### src/rtl/gate_unit_pkg.sv
// -----------------------------------------------------------------------------
// gate_unit_pkg
// Shared definitions for the gate_unit_pipe slice: opcode encodings for the
// bitwise function evaluator, the output-buffer FSM state encoding and a
// parity helper used when the optional result flags are built in.
// No ports (package).
// -----------------------------------------------------------------------------
package gate_unit_pkg;

    // Function select encodings
    localparam logic [2:0] OP_AND  = 3'd0;
    localparam logic [2:0] OP_OR   = 3'd1;
    localparam logic [2:0] OP_NAND = 3'd2;
    localparam logic [2:0] OP_NOR  = 3'd3;
    localparam logic [2:0] OP_XOR  = 3'd4;
    localparam logic [2:0] OP_XNOR = 3'd5;
    localparam logic [2:0] OP_ANDN = 3'd6;
    localparam logic [2:0] OP_NOTA = 3'd7;

    // Occupancy of the 2-entry output buffer
    typedef enum logic [1:0] {
        ST_EMPTY = 2'd0,
        ST_ONE   = 2'd1,
        ST_TWO   = 2'd2
    } buf_state_e;

    // Even-parity bit (XOR reduction) of a zero-extended result
    function automatic logic parity32(input logic [31:0] v);
        return ^v;
    endfunction

endpackage

### src/rtl/gate_unit_func.sv
// -----------------------------------------------------------------------------
// gate_unit_func
// Purely combinational WIDTH-bit bitwise function evaluator; the multi-bit
// generalisation of the single-bit two-input gate modules.
// Ports:
//   op [2:0]        function select (OP_* in gate_unit_pkg)
//   a  [WIDTH-1:0]  operand A
//   b  [WIDTH-1:0]  operand B (ignored by NOTA)
//   f  [WIDTH-1:0]  result
// -----------------------------------------------------------------------------
module gate_unit_func
    import gate_unit_pkg::*;
#(
    parameter int WIDTH = 4
) (
    input  logic [2:0]       op,
    input  logic [WIDTH-1:0] a,
    input  logic [WIDTH-1:0] b,
    output logic [WIDTH-1:0] f
);

    // Select the bitwise function of a and b
    always_comb begin
        f = {WIDTH{1'b0}};
        case (op)
            OP_AND:  f = a & b;
            OP_OR:   f = a | b;
            OP_NAND: f = ~(a & b);
            OP_NOR:  f = ~(a | b);
            OP_XOR:  f = a ^ b;
            OP_XNOR: f = ~(a ^ b);
            OP_ANDN: f = ~a & b;
            OP_NOTA: f = ~a;
            default: f = {WIDTH{1'b0}};
        endcase
    end

endmodule

### src/rtl/gate_unit_pipe.sv
// -----------------------------------------------------------------------------
// gate_unit_pipe
// Registered bitwise gate unit: evaluates one of eight functions on WIDTH-bit
// operands and delivers results through a 2-entry elastic FIFO with
// valid/ready on both sides. done_cnt counts output handshakes and wraps.
// Optional build macro: GATE_UNIT_FLAGS_EN adds out_zero / out_par, which
// travel with each buffered entry.
// Ports:
//   clk, reset           clock, synchronous active-high reset
//   in_valid / in_ready  operand handshake (a, b, op)
//   out_valid / out_ready result handshake (s)
//   s [WIDTH-1:0]        head of the buffer
//   done_cnt [CNT_W-1:0] completed output handshakes since reset
//   out_zero, out_par    (GATE_UNIT_FLAGS_EN only) flags of the head entry
// -----------------------------------------------------------------------------
module gate_unit_pipe
    import gate_unit_pkg::*;
#(
    parameter int WIDTH = 4,
    parameter int CNT_W = 16
) (
    input  logic             clk,
    input  logic             reset,
    input  logic             in_valid,
    output logic             in_ready,
    input  logic [WIDTH-1:0] a,
    input  logic [WIDTH-1:0] b,
    input  logic [2:0]       op,
    output logic             out_valid,
    input  logic             out_ready,
    output logic [WIDTH-1:0] s,
`ifdef GATE_UNIT_FLAGS_EN
    output logic             out_zero,
    output logic             out_par,
`endif
    output logic [CNT_W-1:0] done_cnt
);

    logic [WIDTH-1:0] w_f;
    logic             w_accept;
    logic             w_take;
    logic             w_in_ready;
    logic             w_out_valid;
    buf_state_e       r_state;
    buf_state_e       w_state_nxt;
    logic [CNT_W-1:0] r_cnt;

`ifdef GATE_UNIT_FLAGS_EN
    // Entry layout: {zero, par, result}; the reset entry reads as "zero result"
    localparam int EW = WIDTH + 2;
    localparam logic [EW-1:0] ENTRY_RST = {1'b1, 1'b0, {WIDTH{1'b0}}};
    logic [EW-1:0] w_entry;
    assign w_entry = {(w_f == {WIDTH{1'b0}}), parity32(32'(w_f)), w_f};
`else
    localparam int EW = WIDTH;
    localparam logic [EW-1:0] ENTRY_RST = {WIDTH{1'b0}};
    logic [EW-1:0] w_entry;
    assign w_entry = w_f;
`endif

    logic [EW-1:0] r_head;
    logic [EW-1:0] r_tail;

    gate_unit_func #(.WIDTH(WIDTH)) u_func (
        .op (op),
        .a  (a),
        .b  (b),
        .f  (w_f)
    );

    assign w_accept = in_valid & w_in_ready;
    assign w_take   = w_out_valid & out_ready;

    // Buffer state register
    always_ff @(posedge clk) begin
        if (reset) begin
            r_state <= ST_EMPTY;
        end else begin
            r_state <= w_state_nxt;
        end
    end

    // Buffer next-state logic
    always_comb begin
        w_state_nxt = r_state;
        case (r_state)
            ST_EMPTY: begin
                if (w_accept) w_state_nxt = ST_ONE;
                else          w_state_nxt = r_state;
            end
            ST_ONE: begin
                if (w_accept && !w_take)      w_state_nxt = ST_TWO;
                else if (w_take && !w_accept) w_state_nxt = ST_EMPTY;
                else                          w_state_nxt = r_state;
            end
            ST_TWO: begin
                // in_ready is low here, so only a take can occur
                if (w_take) w_state_nxt = ST_ONE;
                else        w_state_nxt = r_state;
            end
            default: w_state_nxt = ST_EMPTY;
        endcase
    end

    // Handshake outputs decoded from the buffer state
    always_comb begin
        w_out_valid = (r_state != ST_EMPTY);
        w_in_ready  = (r_state != ST_TWO) && !reset;
    end

    // Head/tail entry storage; head is always the oldest result
    always_ff @(posedge clk) begin
        if (reset) begin
            r_head <= ENTRY_RST;
            r_tail <= ENTRY_RST;
        end else begin
            case (r_state)
                ST_EMPTY: begin
                    if (w_accept) r_head <= w_entry;
                end
                ST_ONE: begin
                    if (w_accept && !w_take)     r_tail <= w_entry;
                    else if (w_accept && w_take) r_head <= w_entry;
                end
                ST_TWO: begin
                    if (w_take) r_head <= r_tail;
                end
                default: begin
                    r_head <= ENTRY_RST;
                    r_tail <= ENTRY_RST;
                end
            endcase
        end
    end

    // Completed-result counter, wraps naturally at 2^CNT_W
    always_ff @(posedge clk) begin
        if (reset) begin
            r_cnt <= {CNT_W{1'b0}};
        end else if (w_take) begin
            r_cnt <= r_cnt + CNT_W'(1'b1);
        end
    end

    assign in_ready  = w_in_ready;
    assign out_valid = w_out_valid;
    assign s         = r_head[WIDTH-1:0];
    assign done_cnt  = r_cnt;
`ifdef GATE_UNIT_FLAGS_EN
    assign out_zero  = r_head[WIDTH+1];
    assign out_par   = r_head[WIDTH];
`endif

endmodule

### config.mk
export PLATFORM = asap7
export DESIGN_NAME = gate_unit_pipe
export DESIGN_NICKNAME = d
export VERILOG_FILES = /design/src/rtl/gate_unit_pkg.sv /design/src/rtl/gate_unit_func.sv /design/src/rtl/gate_unit_pipe.sv
export SDC_FILE = /design/constraint.sdc
export NUM_CORES = 1
export LEC_CHECK = 0
export BUFFER_PORTS_ARGS = -buffer_cell BUFx2_ASAP7_75t_R
export CAP_MARGIN = 20
export CORE_ASPECT_RATIO = 0.7
export CORE_UTILIZATION = 25
export CORNER = BC
export CTS_CLUSTER_DIAMETER = 25
export DETAILED_ROUTE_END_ITERATION = 8
export HOLD_SLACK_MARGIN = 8.0
export RECOVER_POWER = 50
export SLEW_MARGIN = 10
export SYNTH_ARGS = -nofsm -noshare
export SYNTH_HDL_FRONTEND = slang
export SYNTH_SLANG_ARGS = --single-unit
export TNS_END_PERCENT = 50
### constraint.sdc
# times in ps, capacitances in fF
create_clock -name clk -period 225 [get_ports clk]
set_clock_uncertainty 5 [all_clocks]
set_input_delay 11.25 -clock clk [delete_from_list [all_inputs] [get_ports clk]]
set_output_delay 11.25 -clock clk [all_outputs]
set_load 1 [all_outputs]
### asap7_excerpts/config.mk
# From asap7/config.mk (excerpt)
# The design's config.mk overrides what is set with ?=.
export DONT_USE_CELLS          = *x1p*_ASAP7* *xp*_ASAP7*
export DONT_USE_CELLS          += SDF* ICG*
export PLACE_DENSITY ?= 0.60
export MIN_ROUTING_LAYER       ?= M2
export MIN_CLK_ROUTING_LAYER   ?= M4
export MAX_ROUTING_LAYER       ?= M7
### asap7_excerpts/tech.lef
# From asap7/lef/asap7_tech_1x_201209.lef (excerpt)
LAYER M1
  TYPE ROUTING ;
  DIRECTION VERTICAL ;
  PITCH 0.036 ;
  WIDTH 0.018 ;
END M1
LAYER M2
  TYPE ROUTING ;
  DIRECTION HORIZONTAL ;
  WIDTH 0.018 ;
  PITCH 0.045 0.036 ;
END M2
LAYER M3
  TYPE ROUTING ;
  DIRECTION VERTICAL ;
  PITCH 0.036 ;
  WIDTH 0.018 ;
END M3
LAYER M4
  TYPE ROUTING ;
  DIRECTION HORIZONTAL ;
  PITCH 0.048 ;
  WIDTH 0.024 ;
END M4
LAYER M5
  TYPE ROUTING ;
  DIRECTION VERTICAL ;
  PITCH 0.048 ;
  WIDTH 0.024 ;
END M5
LAYER M6
  TYPE ROUTING ;
  DIRECTION HORIZONTAL ;
  PITCH 0.064 ;
  WIDTH 0.032 ;
END M6
LAYER M7
  TYPE ROUTING ;
  DIRECTION VERTICAL ;
  PITCH 0.064 ;
  WIDTH 0.032 ;
  TYPE ROUTING ;
  DIRECTION VERTICAL ;
END M7
# From asap7/lef/asap7sc7p5t_28_R_1x_220121a.lef (excerpt)
SITE asap7sc7p5t
  CLASS CORE ;
  SIZE 0.054 BY 0.270 ;
END asap7sc7p5t
### asap7_excerpts/setRC.tcl
# From asap7/setRC.tcl (excerpt)
# Resistance in kohm and capacitance in fF, per um of wire. Final timing uses extracted values instead.
set_layer_rc -layer M2 -resistance 4.62311E-02 -capacitance 1.84542E-01
set_layer_rc -layer M3 -resistance 3.63251E-02 -capacitance 1.53955E-01
set_layer_rc -layer M4 -resistance 2.03083E-02 -capacitance 1.89434E-01
set_layer_rc -layer M5 -resistance 1.93005E-02 -capacitance 1.71593E-01
set_layer_rc -layer M6 -resistance 1.18619E-02 -capacitance 1.76146E-01
set_layer_rc -layer M7 -resistance 1.25311E-02 -capacitance 1.47030E-01
set_wire_rc -signal -resistance 3.23151E-02 -capacitance 1.73323E-01
set_wire_rc -clock -resistance 5.13971E-02 -capacitance 1.44549E-01
### asap7_excerpts/cells.lib
/* An excerpt, not the whole library; the values are those that the flow read. It holds, for a
   selection of cell families, the type with the most total area after synthesis of run 1. It also
   covers part of the worst setup path after layout of run 1. Some of that path's arcs have their
   delay table, with only the index points near the path's slews and loads. The other tables are
   samples, cut to their first index points. All files have the units and conditions of the first.
   Everything else is left out. */
/* asap7/lib/NLDM/asap7sc7p5t_AO_RVT_FF_nldm_211120.lib.gz */
library (asap7sc7p5t_AO_RVT_FF_nldm_211120) {
  delay_model : table_lookup;
  capacitive_load_unit (1,ff);
  leakage_power_unit : "1pW";
  time_unit : "1ps";
  voltage_unit : "1V";
  input_threshold_pct_fall : 50;
  input_threshold_pct_rise : 50;
  nom_temperature : 0;
  nom_voltage : 0.77;
  output_threshold_pct_fall : 50;
  output_threshold_pct_rise : 50;
  slew_lower_threshold_pct_fall : 10;
  slew_lower_threshold_pct_rise : 10;
  slew_upper_threshold_pct_fall : 90;
  slew_upper_threshold_pct_rise : 90;
  operating_conditions (PVT_0P77V_0C) {
    process : 1;
    temperature : 0;
    voltage : 0.77;
  }
  lu_table_template (delay_template_7x7_x1) {
    variable_1 : input_net_transition;
    variable_2 : total_output_net_capacitance;
  }
  cell (AO21x1_ASAP7_75t_R) {
    area : 0.08748;
    leakage_power () {
      value : 82.0151;
    }
    pin (Y) {
      direction : output;
      function : "(A1 * A2) + (B)";
      max_capacitance : 46.08;
    }
    pin (A1) {
      direction : input;
      capacitance : 0.620008;
      rise_capacitance : 0.620008;
      fall_capacitance : 0.611597;
    }
    pin (A2) {
      direction : input;
      capacitance : 0.634173;
      rise_capacitance : 0.634173;
      fall_capacitance : 0.634001;
    }
    pin (B) {
      direction : input;
      capacitance : 0.634463;
      rise_capacitance : 0.626818;
      fall_capacitance : 0.634463;
    }
  }
  cell (AOI211x1_ASAP7_75t_R) {
    area : 0.17496;
    pin (Y) {
      direction : output;
      function : "(!A1 * !B * !C) + (!A2 * !B * !C)";
      max_capacitance : 46.08;
      timing () {
        related_pin : "A2";
        timing_sense : negative_unate;
        timing_type : combinational;
        cell_rise (delay_template_7x7_x1) {
          index_1 ("5, 10, 20, 40");
          index_2 ("0.72, 1.44");
          values ( \
            "9.44511, 12.2701", \
            "10.3902, 13.2441", \
            "11.7207, 14.8588", \
            "13.521, 17.0448" \
          );
        }
      }
    }
    pin (A1) {
      direction : input;
      capacitance : 0.91577;
      rise_capacitance : 0.9071;
      fall_capacitance : 0.91577;
    }
    pin (A2) {
      direction : input;
      capacitance : 0.997;
      rise_capacitance : 0.981187;
      fall_capacitance : 0.997;
    }
    pin (B) {
      direction : input;
      capacitance : 0.975073;
      rise_capacitance : 0.958762;
      fall_capacitance : 0.975073;
    }
    pin (C) {
      direction : input;
      capacitance : 1.05968;
      rise_capacitance : 1.05968;
      fall_capacitance : 1.05803;
    }
  }
}
/* asap7/lib/NLDM/asap7sc7p5t_SIMPLE_RVT_FF_nldm_211120.lib.gz */
library (asap7sc7p5t_SIMPLE_RVT_FF_nldm_250407) {
  lu_table_template (delay_template_7x7) {
    variable_1 : input_net_transition;
    variable_2 : total_output_net_capacitance;
  }
  cell (OR2x6_ASAP7_75t_R) {
    area : 0.17496;
    pin (Y) {
      direction : output;
      function : "(A) + (B)";
      max_capacitance : 184.32;
      timing () {
        related_pin : "B";
        timing_sense : positive_unate;
        timing_type : combinational;
        cell_fall (delay_template_7x7) {
          index_1 ("10, 20, 40");
          index_2 ("2.88, 5.76, 11.52");
          values ( \
            "19.5842, 21.6025, 24.8864", \
            "21.9088, 23.9224, 27.1993", \
            "25.7401, 27.8116, 31.1491" \
          );
        }
      }
    }
    pin (A) {
      direction : input;
      capacitance : 1.11296;
      rise_capacitance : 1.11296;
      fall_capacitance : 1.11205;
    }
    pin (B) {
      direction : input;
      capacitance : 1.10821;
      rise_capacitance : 1.08337;
      fall_capacitance : 1.10821;
    }
  }
  cell (OR3x1_ASAP7_75t_R) {
    area : 0.08748;
    cell_leakage_power : 72.8067;
    leakage_power () {
      value : 72.8067;
    }
    pin (Y) {
      direction : output;
      function : "(A) + (B) + (C)";
      max_capacitance : 46.08;
      timing () {
        related_pin : "C";
        timing_sense : positive_unate;
        timing_type : combinational;
        cell_fall (delay_template_7x7) {
          index_1 ("5, 10, 20");
          index_2 ("0.72, 1.44, 2.88, 5.76");
          values ( \
            "19.7481, 22.3152, 26.5745, 33.9556", \
            "20.6325, 23.1986, 27.4568, 34.8433", \
            "22.3352, 24.8895, 29.1497, 36.5426" \
          );
        }
      }
    }
    pin (A) {
      direction : input;
      capacitance : 0.653695;
      rise_capacitance : 0.653695;
      fall_capacitance : 0.652467;
    }
    pin (B) {
      direction : input;
      capacitance : 0.613187;
      rise_capacitance : 0.60146;
      fall_capacitance : 0.613187;
    }
    pin (C) {
      direction : input;
      capacitance : 0.646268;
      rise_capacitance : 0.633163;
      fall_capacitance : 0.646268;
    }
  }
  cell (OR4x2_ASAP7_75t_R) {
    area : 0.11664;
    pin (Y) {
      direction : output;
      function : "(A) + (B) + (C) + (D)";
      max_capacitance : 92.16;
      timing () {
        related_pin : "D";
        timing_sense : positive_unate;
        timing_type : combinational;
        cell_fall (delay_template_7x7) {
          index_1 ("5, 10, 20");
          index_2 ("1.44, 2.88, 5.76");
          values ( \
            "31.6042, 34.883, 40.1276", \
            "32.4115, 35.6892, 40.9294", \
            "33.878, 37.1541, 42.398" \
          );
        }
      }
    }
    pin (A) {
      direction : input;
      capacitance : 0.656953;
      rise_capacitance : 0.656953;
      fall_capacitance : 0.655805;
    }
    pin (B) {
      direction : input;
      capacitance : 0.61397;
      rise_capacitance : 0.602273;
      fall_capacitance : 0.61397;
    }
    pin (C) {
      direction : input;
      capacitance : 0.611683;
      rise_capacitance : 0.599487;
      fall_capacitance : 0.611683;
    }
    pin (D) {
      direction : input;
      capacitance : 0.629715;
      rise_capacitance : 0.616013;
      fall_capacitance : 0.629715;
    }
  }
}
/* asap7/lib/NLDM/asap7sc7p5t_SEQ_RVT_FF_nldm_220123.lib */
library (asap7sc7p5t_SEQ_RVT_FF_nldm_220123) {
  lu_table_template (delay_template_7x7) {
    variable_1 : input_net_transition;
    variable_2 : total_output_net_capacitance;
  }
  power_lut_template (passive_power_template_7x1) {
    variable_1 : input_transition_time;
  }
  cell (DFFHQNx1_ASAP7_75t_R) {
    area : 0.2916;
    leakage_power () {
      value : 150.698;
    }
    pin (QN) {
      direction : output;
      function : "IQN";
      max_capacitance : 46.08;
      timing () {
        related_pin : "CLK";
        timing_sense : non_unate;
        timing_type : rising_edge;
        cell_fall (delay_template_7x7) {
          index_1 ("20, 40");
          index_2 ("1.44, 2.88, 5.76");
          values ( \
            "40.0331, 45.8049, 54.6668", \
            "43.9543, 49.7248, 58.5865" \
          );
        }
      }
    }
    pin (CLK) {
      direction : input;
      capacitance : 0.52201;
      rise_capacitance : 0.517449;
      fall_capacitance : 0.52201;
      internal_power () {
        when : "(!D * !QN)";
        fall_power (passive_power_template_7x1) {
          index_1 ("5, 10, 20");
          values ( \
            "0.729938, 0.724046, 0.718802" \
          );
        }
      }
    }
    pin (D) {
      direction : input;
      capacitance : 0.62135;
      rise_capacitance : 0.62135;
      fall_capacitance : 0.619256;
    }
    ff (IQN,IQNN) {
      clocked_on : "CLK";
      next_state : "!D";
    }
  }
}
# Yosys cells after proc, flatten, opt, wreduce, memory -nomap -nowiden

Cells that the tools add are included.

Flip-flop bits (word level): 26

$add $sub $neg: 1
Eq/ne operators: 16
Muxes and demuxes: 13
Bitwise operators: 11
Reduce and logical (&&, ||, !) cells: 14

Operators by type and width:

| kind                                                                  | count |
|---|---|
| 4-bit case mux with 8 select lines                                    | 1 |
| 4-bit two-way mux                                                     | 5 |
| 16-bit by 1-bit adder with 16-bit output, second input constant       | 1 |
| 4-bit inverter                                                        | 4 |
| 3-bit equality test, second input constant                            | 4 |
| 2-bit inequality test, second input constant                          | 6 |
| 4-bit case mux with 3 select lines                                    | 1 |
| 4-bit AND                                                             | 2 |
| 2-bit two-way mux                                                     | 4 |
| 4-bit case mux with 2 select lines                                    | 1 |
| 3-bit by 2-bit equality test with 1-bit output, second input constant | 2 |
| 2-bit case mux with 3 select lines                                    | 1 |
| 1-bit logical AND                                                     | 4 |
| 4-bit bitwise OR                                                      | 1 |
| 4-bit AND reduction                                                   | 1 |
| 4-bit bitwise XOR                                                     | 1 |
| 3-bit by 1-bit equality test with 1-bit output, second input constant | 1 |
| 1-bit zero test                                                       | 3 |
| 3-bit zero test                                                       | 1 |
| 3-bit inequality test, second input constant                          | 1 |
| 3-bit AND reduction                                                   | 1 |
| 1-bit AND                                                             | 2 |
| 2-bit by 1-bit equality test with 1-bit output, second input constant | 1 |
| 2-bit equality test, second input constant                            | 1 |
| 5 further kinds                                                       | 5 |

# Depth between registers and ports, before layout

Gate-level depths: netlist of run 1.

Depth after elaboration: 8
Gate-level depth with buffers: 7
Gate-level depth less buffers: 6

# By module

Synthesis of run 1 repeated with hierarchy kept, for this count alone.

Cell total of the unflattened synthesis: 204
Area, all modules: 24.188 um^2

Modules (own cells, without submodules):

| module         | times used | cells each | area each (um^2) | sequential area each (um^2) |
|---|---|---|---|---|
| gate_unit_pipe | 1          | 148        | 18.677           | 7.582 |
| gate_unit_func | 1          | 56         | 5.511            | 0.000 |

# Worst setup path after synthesis of run 1

OpenSTA, ideal clock, no wires.

Path kind: reg2reg
From: reg r_cnt[2], in the netlist done_cnt[2]
To: reg r_cnt[9], in the netlist done_cnt[9]
Arrival: 200.8 ps
Slack: 4.2 ps
Cell stages (with the launch flop): 7
Clock period less this slack: 220.8 ps
Path through: DFFHQNx1 > OR4x1 > OR4x2 > OR4x2 > OR2x6 > XNOR2x2 > AND2x2

Word-level cells in the longest chain between the ends: 1

RTL lines:

| what                                     | line                  | source |
|---|---|---|
| start, declared                          | gate_unit_pipe.sv:46  | `logic [CNT_W-1:0] r_cnt;` |
| start signal, assigned                   | gate_unit_pipe.sv:139 | `r_cnt <= {CNT_W{1'b0}};` |
| start signal, assigned                   | gate_unit_pipe.sv:141 | `r_cnt <= r_cnt + CNT_W'(1'b1);` |
| 16-bit by 1-bit adder with 16-bit output | gate_unit_pipe.sv:141 |  |

Every way passes these cells.
A chain may end at the register's enable or synchronous reset.

# Worst setup path in the final report of run 1

From: reg r_cnt[4], in the netlist done_cnt[4]
To: reg r_cnt[12], in the netlist done_cnt[12]

Same word-level chain as after synthesis.

# Use of the excerpt's cells after synthesis of run 1

Cells by type:

| cell type        | count | area (um^2) |
|---|---|---|
| DFFHQNx1         | 26    | 7.582 |
| AO21x1           | 21    | 1.837 |
| OR3x1            | 21    | 1.837 |
| OR4x2            | 2     | 0.233 |
| AOI211x1         | 1     | 0.175 |
| OR2x6            | 1     | 0.175 |
| other types (22) | 139   | 12.422 |
| all cells        | 211   | 24.261 |

# Slew, load and delay along the final worst setup path of run 1

Loads are pin plus wire capacitance. Wire resistance can move a delay away from a plain table lookup.

Path kind: reg2reg
Launch clock arrival: 41.0 ps

Arcs:

| cell type | arc     | edges      | wire delay to the input (ps) | input transition (ps) | fanout | load (fF) | cell delay (ps) |
|---|---|---|---|---|---|---|---|
| DFFHQNx1  | CLK->QN | rise->fall | 0.0                          | 21.6                  | 2      | 1.60      | 40.9 |
| OR4x1     | D->Y    | fall->fall | 0.1                          | 18.3                  | 1      | 0.75      | 27.6 |
| OR4x2     | D->Y    | fall->fall | 0.1                          | 9.9                   | 3      | 2.65      | 35.0 |
| OR4x2     | D->Y    | fall->fall | 0.3                          | 15.5                  | 4      | 3.79      | 38.0 |
| OR2x6     | B->Y    | fall->fall | 0.3                          | 19.0                  | 4      | 3.56      | 22.1 |
| OR3x1     | C->Y    | fall->fall | 0.2                          | 8.7                   | 2      | 1.87      | 24.2 |
| AOI211x1  | A2->Y   | fall->rise | 0.2                          | 15.0                  | 1      | 0.74      | 11.1 |

Arrival: 241.2 ps
Required time: 250.9 ps
Slack: 9.7 ps

==> results of run 1 <==
==> critical path: cells and delay by family (launching register included) <==
kind,cells,cell delay [ps]
AOI/OAI and AO/OA,1,11
DFF,1,41
and+or+nand+nor,5,147
==> layer usage <==
metal  track usage  vias to the layer above
M2           0.109                      989
M6               0                        0
M7               0                        -
M5          0.0127                        0
M3          0.0673                      103
M1               -                      817
M4          0.0128                       22
==> report_power, final <==
part | switching, mW | total, mW | internal, mW
Combinational | 0.0427 | 0.0854 | 0.0427
Sequential | 0.00330 | 0.183 | 0.179
Clock | 0.0561 | 0.0909 | 0.0348
Total | 0.102 | 0.359 | 0.257
==> cell type report <==
type	count	share of cell area
clock buffers	3	0.0102
clock inverters	1	0.00244
inverters	40	0.0585
multi-input cells	139	0.482
flip-flops and latches	26	0.253
well taps	60	0.0585
repair buffers	55	0.135
==> kinds of logic (layout without fill, tap and decap cells) <==
group | Yosys count | after routing | synth area share
AOI/OAI and AO/OA | 58 | 58 | 0.267
xor gates and xnor gates | 7 | 7 | 0.0475
buffers and inverters | 46 | 99 | 0.0931
DFF | 26 | 26 | 0.313
and+or+nand+nor | 74 | 74 | 0.279
==> state kept, by name (all words and copies together), names as in the netlist <==
| signal | flops |
|---|---|
| r_state | 2 |
| done_cnt | 16 |
| r_tail | 4 |
| s | 4 |
==> cell usage in the layout, fill, tap and decap left out, types with 2 or more instances in the layout <==
| cell | synthesis | layout |
|---|---|---|
| DFFHQNx1 | 26 | 26 |
| OR2x2 | 2 | 2 |
| AO21x1 | 21 | 21 |
| BUFx4 | 0 | 3 |
| OAI21x1 | 5 | 5 |
| NAND2x1 | 8 | 8 |
| NOR2x1 | 8 | 8 |
| AO22x1 | 3 | 3 |
| AND2x2 | 14 | 14 |
| AOI22x1 | 2 | 2 |
| AO221x1 | 3 | 3 |
| XNOR2x1 | 2 | 2 |
| OA211x2 | 5 | 5 |
| OR3x1 | 21 | 21 |
| OA21x2 | 12 | 12 |
| AND3x1 | 13 | 13 |
| AOI221x1 | 3 | 3 |
| XNOR2x2 | 5 | 5 |
| BUFx2 | 5 | 52 |
| OR4x1 | 2 | 2 |
| AOI21x1 | 3 | 3 |
| INVx1 | 40 | 40 |
| BUFx3 | 0 | 3 |
| OR4x2 | 2 | 2 |
==> through the flow <==
stage               hold slack, ps   util  power [mW]  worst slack (ps)  cells
finish                        13.6  0.315       0.359              9.72    324
global route                  14.0  0.315       0.370              4.02    324
CTS                           12.8  0.316       0.361              9.92    324
detailed placement            29.5  0.305       0.272              13.1    310
global placement              29.1  0.305       0.272              15.4    310
floorplan                     16.4      -       0.252              4.18    211
==> how the worst min path moves through the flow <==
stage,startpoint,end
after floorplan,reset,r_state[1]
after global placement,reset,r_tail[3]
after detailed placement,reset,r_tail[3]
after CTS,in_valid,r_state[1]
after global routing,in_valid,r_state[1]
final,reset,r_state[1]
==> results.toml, run 1 <==
[pwr]
ir_drop_mv = 3.47
leakagePower_nw = 18.6
power_density_nw_per_um2 = 12000

[logic_synthesis]
syn_nets = 226
synthCells = 211
yosys.area.top_type = "DFFHQNx1"
synth_ff_type = "DFFHQNx1"
yosys.area.top_type_share = 0.313
ys_seq_elements = 26
synthArstFlopShare = 0
synth_common_cells = "40 x INVx1, 26 x DFFHQNx1, 21 x AO21x1, 21 x OR3x1, 14 x AND2x2"
syn_avg_cell_area_sq_um = 0.115
yosysWarnings = 1
yosysMostFrequentCell = "INVx1"
netlist_area_sq_um = 24.3
synth-seq-area-share = 0.313
synth_cell_types = 28
synth.area.top_cells = "DFFHQNx1 31%, AO21x1 7.6%, OR3x1 7.6%"

[hold_path]
whs_path_depth = 5
hold_path.class = "in2reg"

[critical_path]
cp.arrival_ps = 241
worstSetupEndpoint = "done_cnt[12]"
startpoint = "done_cnt[4]"
crit_type = "reg2reg"
end_kind = "register"
crit_top_cell = "OR4x2"
worstPathRequired_ps = 251
r2r-end = "done_cnt[12]"
reg2reg_slack_ps = 10
worstPathMaxFanout = 4
r2r_cells = 6
critPathMaxStageDelay_ps = 41
r2r-start = "done_cnt[4]"
critPathSlowestCell = "DFFHQNx1"
crit_chain = "OR4x1 -> OR4x2 -> OR4x2 -> OR2x6 -> OR3x1 -> AOI211x1"
cp-start-kind = "register"

[global_route]
first_global_vias = 1748
grt_pass1_wl_um = 778
grtUsageTotal = 0.0414
grt_overflow = 0
grt_max_degree = 18

[drt]
viasPerCell = 5.96
top_layer_used = "M5"
ant_nets = 0
m4WireLength_um = 38
route.m3.wl_um = 186
drt-initial-drc-count = 44
drt_pass1_iterations = 3
wl_per_cell_um = 1.45
num_vias = 1931
wl_m2_um = 222
drc_errors = 0
finalWirelength_um = 470

[clock_tree]
cts.reportedPaths.clkPinSlew_ps = 22
cts_setup_buffers = 0
clock_path_buffers = 2
cts_hold_buf = 10
cts_sinks = 26
ctsResizeCount = 0
clock_latency_ps = 41
cts_buffers = 3
cts_tree = "built"
clockRootBuffer = "BUFx4"
htreeDepth = 1

[timing]
fin_setup_tns_ps = 0
fin_crit_sh = 0.957
rsz0062_at_grt = "no"
setup_viol = 0
max_freq_mhz = 4650
period_minus_slack_ps = 215
hold_viol = 0
maxSlewViolCount = 0
worst_pin_slew_ps = 82.7
relSlewSlack = 0.742

[layout]
seq_area_sq_um = 7.58
finish.instance_area_sq_um = 29.9
nets = 280
final_layout_size_suffix_gt1_frac = 0.386
fill_cells = 431
area_delta_synth_final_pct = 23.4
multi_input_area_sq_um = 14.4
antennaDiodeCount = 0

[place]
place_congestion = 0.520
post-dp-hpwl_um = 373
portBuffers = 36
place_area_sq_um = 28.9

[floorplan]
die-height_um = 10.2
start_util = 0.256
dieArea_sq_um = 141
num_io_pins = 37
rows = 30
core_area_sq_um = 94.9
chipWidth_um = 13.8

[run_status]
status = "complete, no violations"

[run]
cap_violations = 0
Power figures use the tool's default switching activity.
==> run 2: changes to the inputs <==
Settings changed: GPL_TIMING_DRIVEN set to 0, SLEW_MARGIN 10 to 20, TNS_END_PERCENT 50 to not set.
==> run 2 against run 1 <==
Compared with the run above: clock-buffer cell count stayed put; critical path type unchanged; worst hold slack worse by 2.1 ps; die area stayed put; clock power hardly changed; register-to-register slack worse by 6 ps; largest cell class unchanged; total power is 1.4% higher; largest power group unchanged; flip-flop and latch count stayed put; sequential share of layout area is 0.55 points lower.
==> results.toml, run 2 (same netlist as run 1, synthesis figures left out) <==
[timing]
setup_viol = 0
relSlewSlack = 0.855
period_minus_slack_ps = 221
worst_hold_slack_ps = 11.5
max_freq_mhz = 4520
maxSlewViolCount = 0
fin_crit_sh = 0.984
worst_pin_slew_ps = 46.3
hold_viol = 0

[hold_path]
hold_path.class = "in2reg"

[critical_path]
critPathSlowestCell = "DFFHQNx1"
worstPathMaxFanout = 5
cp.arrival_ps = 245
crit_chain = "BUFx6f -> AND2x4 -> OR4x2 -> OR4x2 -> OR2x6 -> OR3x1 -> AOI211x1"
reg2reg_slack_ps = 4
crit_top_cell = "OR4x2"
critPathMaxStageDelay_ps = 40
cp-start-kind = "register"
worstPathRequired_ps = 249
end_kind = "register"
crit_type = "reg2reg"

[layout]
final_layout_size_suffix_gt1_frac = 0.408
antennaDiodeCount = 0
finish.instance_area_sq_um = 30.7
layout_common_cells = "55 x BUFx2, 40 x INVx1, 25 x DFFHQNx1"
nets = 288
final_util = 0.323
final_cells = 332
largest_reg_flops = 16
layout_commonest_cell = "BUFx2"
area_delta_synth_final_pct = 26.4
fill_cells = 495

[clock_tree]
cts_sinks = 26
clock_latency_ps = 41
htreeDepth = 1
cts.reportedPaths.clkPinSlew_ps = 21
cts_buffers = 3
clock_path_buffers = 2
clockRootBuffer = "BUFx4"
cts_tree = "built"

[global_route]
first_global_vias = 1817
grt_pass1_wl_um = 802
grtUsageTotal = 0.0427
busiest_layer = "M2"
grt_overflow = 0
m3_usage = 0.0760
grtUsagem2 = 0.105
grt_use_m4 = 0.0123
grt_max_degree = 16

[place]
place_area_sq_um = 28.6
place_congestion = 0.529
post-dp-hpwl_um = 375
portBuffers = 35
numPlacedInstances = 306

[drt]
num_vias = 1990
viasPerCell = 5.99
drt-initial-drc-count = 36
finalWirelength_um = 491
wl_per_cell_um = 1.48
ant_nets = 0
drt_pass1_iterations = 4
drc_errors = 0

[pwr]
pwr-share-clk = 0.250
internal-power_mw = 0.261
seq_power_share = 0.501
p_switching_mw = 0.103
leakagePower_nw = 19.5
power.share.combinational = 0.248
ir_drop_mv = 3.41
power_density_nw_per_um2 = 11900
total_power_mw = 0.364
switching_share = 0.284

[floorplan]
core_area_sq_um = 94.9
start_util = 0.256
die-height_um = 10.2
chipWidth_um = 13.8
dieArea_sq_um = 141
num_io_pins = 37
rows = 30

[run_status]
status = "complete, no violations"

[run]
cap_violations = 0
==> run 2: power groups by stage <==
| stage | logic [mW] | registers (mW) | clock network, mW |
|---|---|---|---|
| floorplan | 0.0631 | 0.189 | 0 |
| global placement | 0.0838 | 0.190 | 0 |
| finish | 0.0903 | 0.182 | 0.0910 |
| CTS | 0.0883 | 0.182 | 0.0937 |
| global route | 0.0948 | 0.183 | 0.0961 |
| detailed placement | 0.0839 | 0.190 | 0 |
==> run 2: layer usage <==
metal	up-vias	wire [um]
M5	0	23
M3	95	210
M1	833	-
M6	0	0
M4	22	30
M2	1040	227
M7	-	0
==> run 2: layout make-up <==
class | count | area, sq um | share of cell area
clock inverter | 1 | 0.0729 | 0.00238
clock buffer | 3 | 0.306 | 0.00999
inverter | 40 | 1.75 | 0.0571
buffer | 6 | 0.510 | 0.0166
sequential | 26 | 7.60 | 0.248
timing repair buffer | 57 | 4.26 | 0.139
multi-input combinational | 139 | 14.4 | 0.470
tap | 60 | 1.75 | 0.0571
==> run 2: final timing paths <==
| path | from | end | depth (start not counted) |
|---|---|---|---|
| hold reg to reg | s[1] | s[1] | 1 |
| hold / removal | reset | s[2] | 5 |
| setup / recovery | r_state[0] | done_cnt[12] | 7 |
| setup reg to reg | r_state[0] | done_cnt[12] | 7 |
==> run 2: timing repair <==
action / CTS / global route
setup buffers: 6 / 6
hold buffers: 10 / 0
endpoints found under the setup margin: 2 / 1
pin swaps: 1 / 3
resized for setup: 1 / 0
hold endpoints to repair: 12 / 0
==> run 2: critical path, delay by kind of cell, from the launching register on <==
family                 cells  cell delay [ps]
buffers and inverters      1               16
AOI/OAI and AO/OA          1               11
and+or+nand+nor            5              134
DFF                        1               40
==> run 2: per-stage QoR <==
stage	setup WS, ps	setup TNS (ps)
finish	3.71	0
global placement	-2.48	-4.73
detailed placement	-3.43	-6.61
CTS	1.12	0
floorplan	4.18	0
global route	-0.145	-0.145
==> run 3: changes to the inputs <==
Settings changed: CORE_MARGIN set to 2.
==> run 3 against run 2 <==
Compared with the run above: sequential share of layout area grew 0.41 points; wire length is 8.8% higher; final cell count fell by 2.4%; largest cell class unchanged; sequential power hardly changed; critical path type unchanged; largest power group unchanged.
==> results.toml, run 3 (same netlist as run 1, synthesis figures left out) <==
[layout]
nets = 282
largest_reg_flops = 16
finish.instance_area_sq_um = 30.1
final_layout_size_suffix_gt1_frac = 0.391
layout_common_cells = "52 x BUFx2, 40 x INVx1, 26 x DFFHQNx1"
layout_commonest_cell = "BUFx2"
antennaDiodeCount = 0
final_util = 0.328
area_delta_synth_final_pct = 24.1

[pwr]
p_switching_mw = 0.104
ir_drop_mv = 2.26
switching_share = 0.287
pwr-share-clk = 0.254
power_density_nw_per_um2 = 12000
total_power_mw = 0.363
power.share.combinational = 0.243
internal-power_mw = 0.259
leakagePower_nw = 18.9
seq_power_share = 0.503

[hold_path]
min_from = "reset"
hold_path.class = "in2reg"

[critical_path]
end_kind = "register"
worstPathMaxFanout = 7
cp.arrival_ps = 246
startpoint = "r_state[0]"
crit_type = "reg2reg"
r2r-start = "r_state[0]"
worstPathRequired_ps = 249
cp-start-kind = "register"

[drt]
drt-initial-drc-count = 36
num_vias = 1987
wl_per_cell_um = 1.65
drc_errors = 0
drt_pass1_iterations = 2
viasPerCell = 6.13
finalWirelength_um = 534
ant_nets = 0

[timing]
rsz0062_at_grt = "no"
setup_viol = 0
period_minus_slack_ps = 222
hold_viol = 0
worst_pin_slew_ps = 48.3
fin_crit_sh = 0.987
maxSlewViolCount = 0
max_freq_mhz = 4510
fin_setup_tns_ps = 0
relSlewSlack = 0.849
worst_hold_slack_ps = 12.2

[clock_tree]
clockRootBuffer = "BUFx4"
cts_sinks = 26
htreeDepth = 1
clock_path_buffers = 2
cts.reportedPaths.clkPinSlew_ps = 21
clock_latency_ps = 41
cts_buffers = 3
cts_tree = "built"

[global_route]
grt_overflow = 0
grt_max_degree = 16
grt_pass1_wl_um = 853
grtUsageTotal = 0.0336
first_global_vias = 1794

[floorplan]
chipWidth_um = 15.8
die-height_um = 12.2
start_util = 0.264
dieArea_sq_um = 193
core_area_sq_um = 91.8
rows = 29
num_io_pins = 37

[place]
place_congestion = 0.533
post-dp-hpwl_um = 423
portBuffers = 35
place_area_sq_um = 28.5

[run_status]
status = "complete, no violations"

[run]
cap_violations = 0
## run 3: cell types whose count changed in the layout (fill, tap and decap cells not counted), sizes merged
| cell | before | now |
|---|---|---|
| BUF | 66 | 60 |
## run 3: path summary, 6_finish.rpt
| path | cells after the start | to | slack [ps] |
|---|---|---|---|
| setup / recovery | 7 | done_cnt[12] | 3 |
| setup reg to reg | 7 | done_cnt[12] | 3 |
| hold reg to reg | 1 | s[0] | 38 |
| hold / removal | 5 | s[2] | 12 |
## run 3: stage by stage
stage,instances,setup WS [ps]
floorplan,211,4.18
global placement,304,-3.69
detailed placement,304,-3.51
CTS,321,1.95
global route,324,0.977
finish,324,3.03
## run 3: final cells by class
class	count	area, sq um
multi-input combinational	139	14.4
inverter	40	1.75
buffer	6	0.510
clock buffer	3	0.306
sequential	26	7.58
timing repair buffer	51	3.78
tap	58	1.69
clock inverter	1	0.0729
fill	450	61.6
## run 3: worst max-delay path, stage by stage (launching register included)
cell and delay, ps:
DFFHQNx1 40, BUFx6f 18, AND2x4 16, OR4x2 36, OR4x2 36, OR2x6 22, OR3x1 25, AOI211x1 11
## run 3: timing repair
action	4_1_cts	5_1_grt
hold endpoints to repair	12	0
resized for setup	1	0
setup buffers	4	3
hold buffers	9	0
pin swaps	1	1
endpoints found under the setup margin	2	1
gates cloned	0	0
## run 3: power groups by stage
stage / combinational [mW] / clock, mW / sequential (mW)
2_1_floorplan: 0.0631 / 0 / 0.189
3_3_place_gp: 0.0840 / 0 / 0.190
3_5_place_dp: 0.0844 / 0 / 0.190
4_1_cts: 0.0882 / 0.0933 / 0.183
5_1_grt: 0.0929 / 0.0977 / 0.183
6_report: 0.0882 / 0.0920 / 0.182
## run 3: routing by layer
metal / track usage / wire length (um) / share of wire / vias to the layer above
M7: 0 / 0 / 0 / -
M6: 0 / 0 / 0 / 0
M5: 0.0102 / 23 / 0.043 / 0
M4: 0.0121 / 42 / 0.079 / 25
M3: 0.0605 / 233 / 0.44 / 86
M2: 0.0808 / 235 / 0.44 / 1056
M1: - / - / - / 820
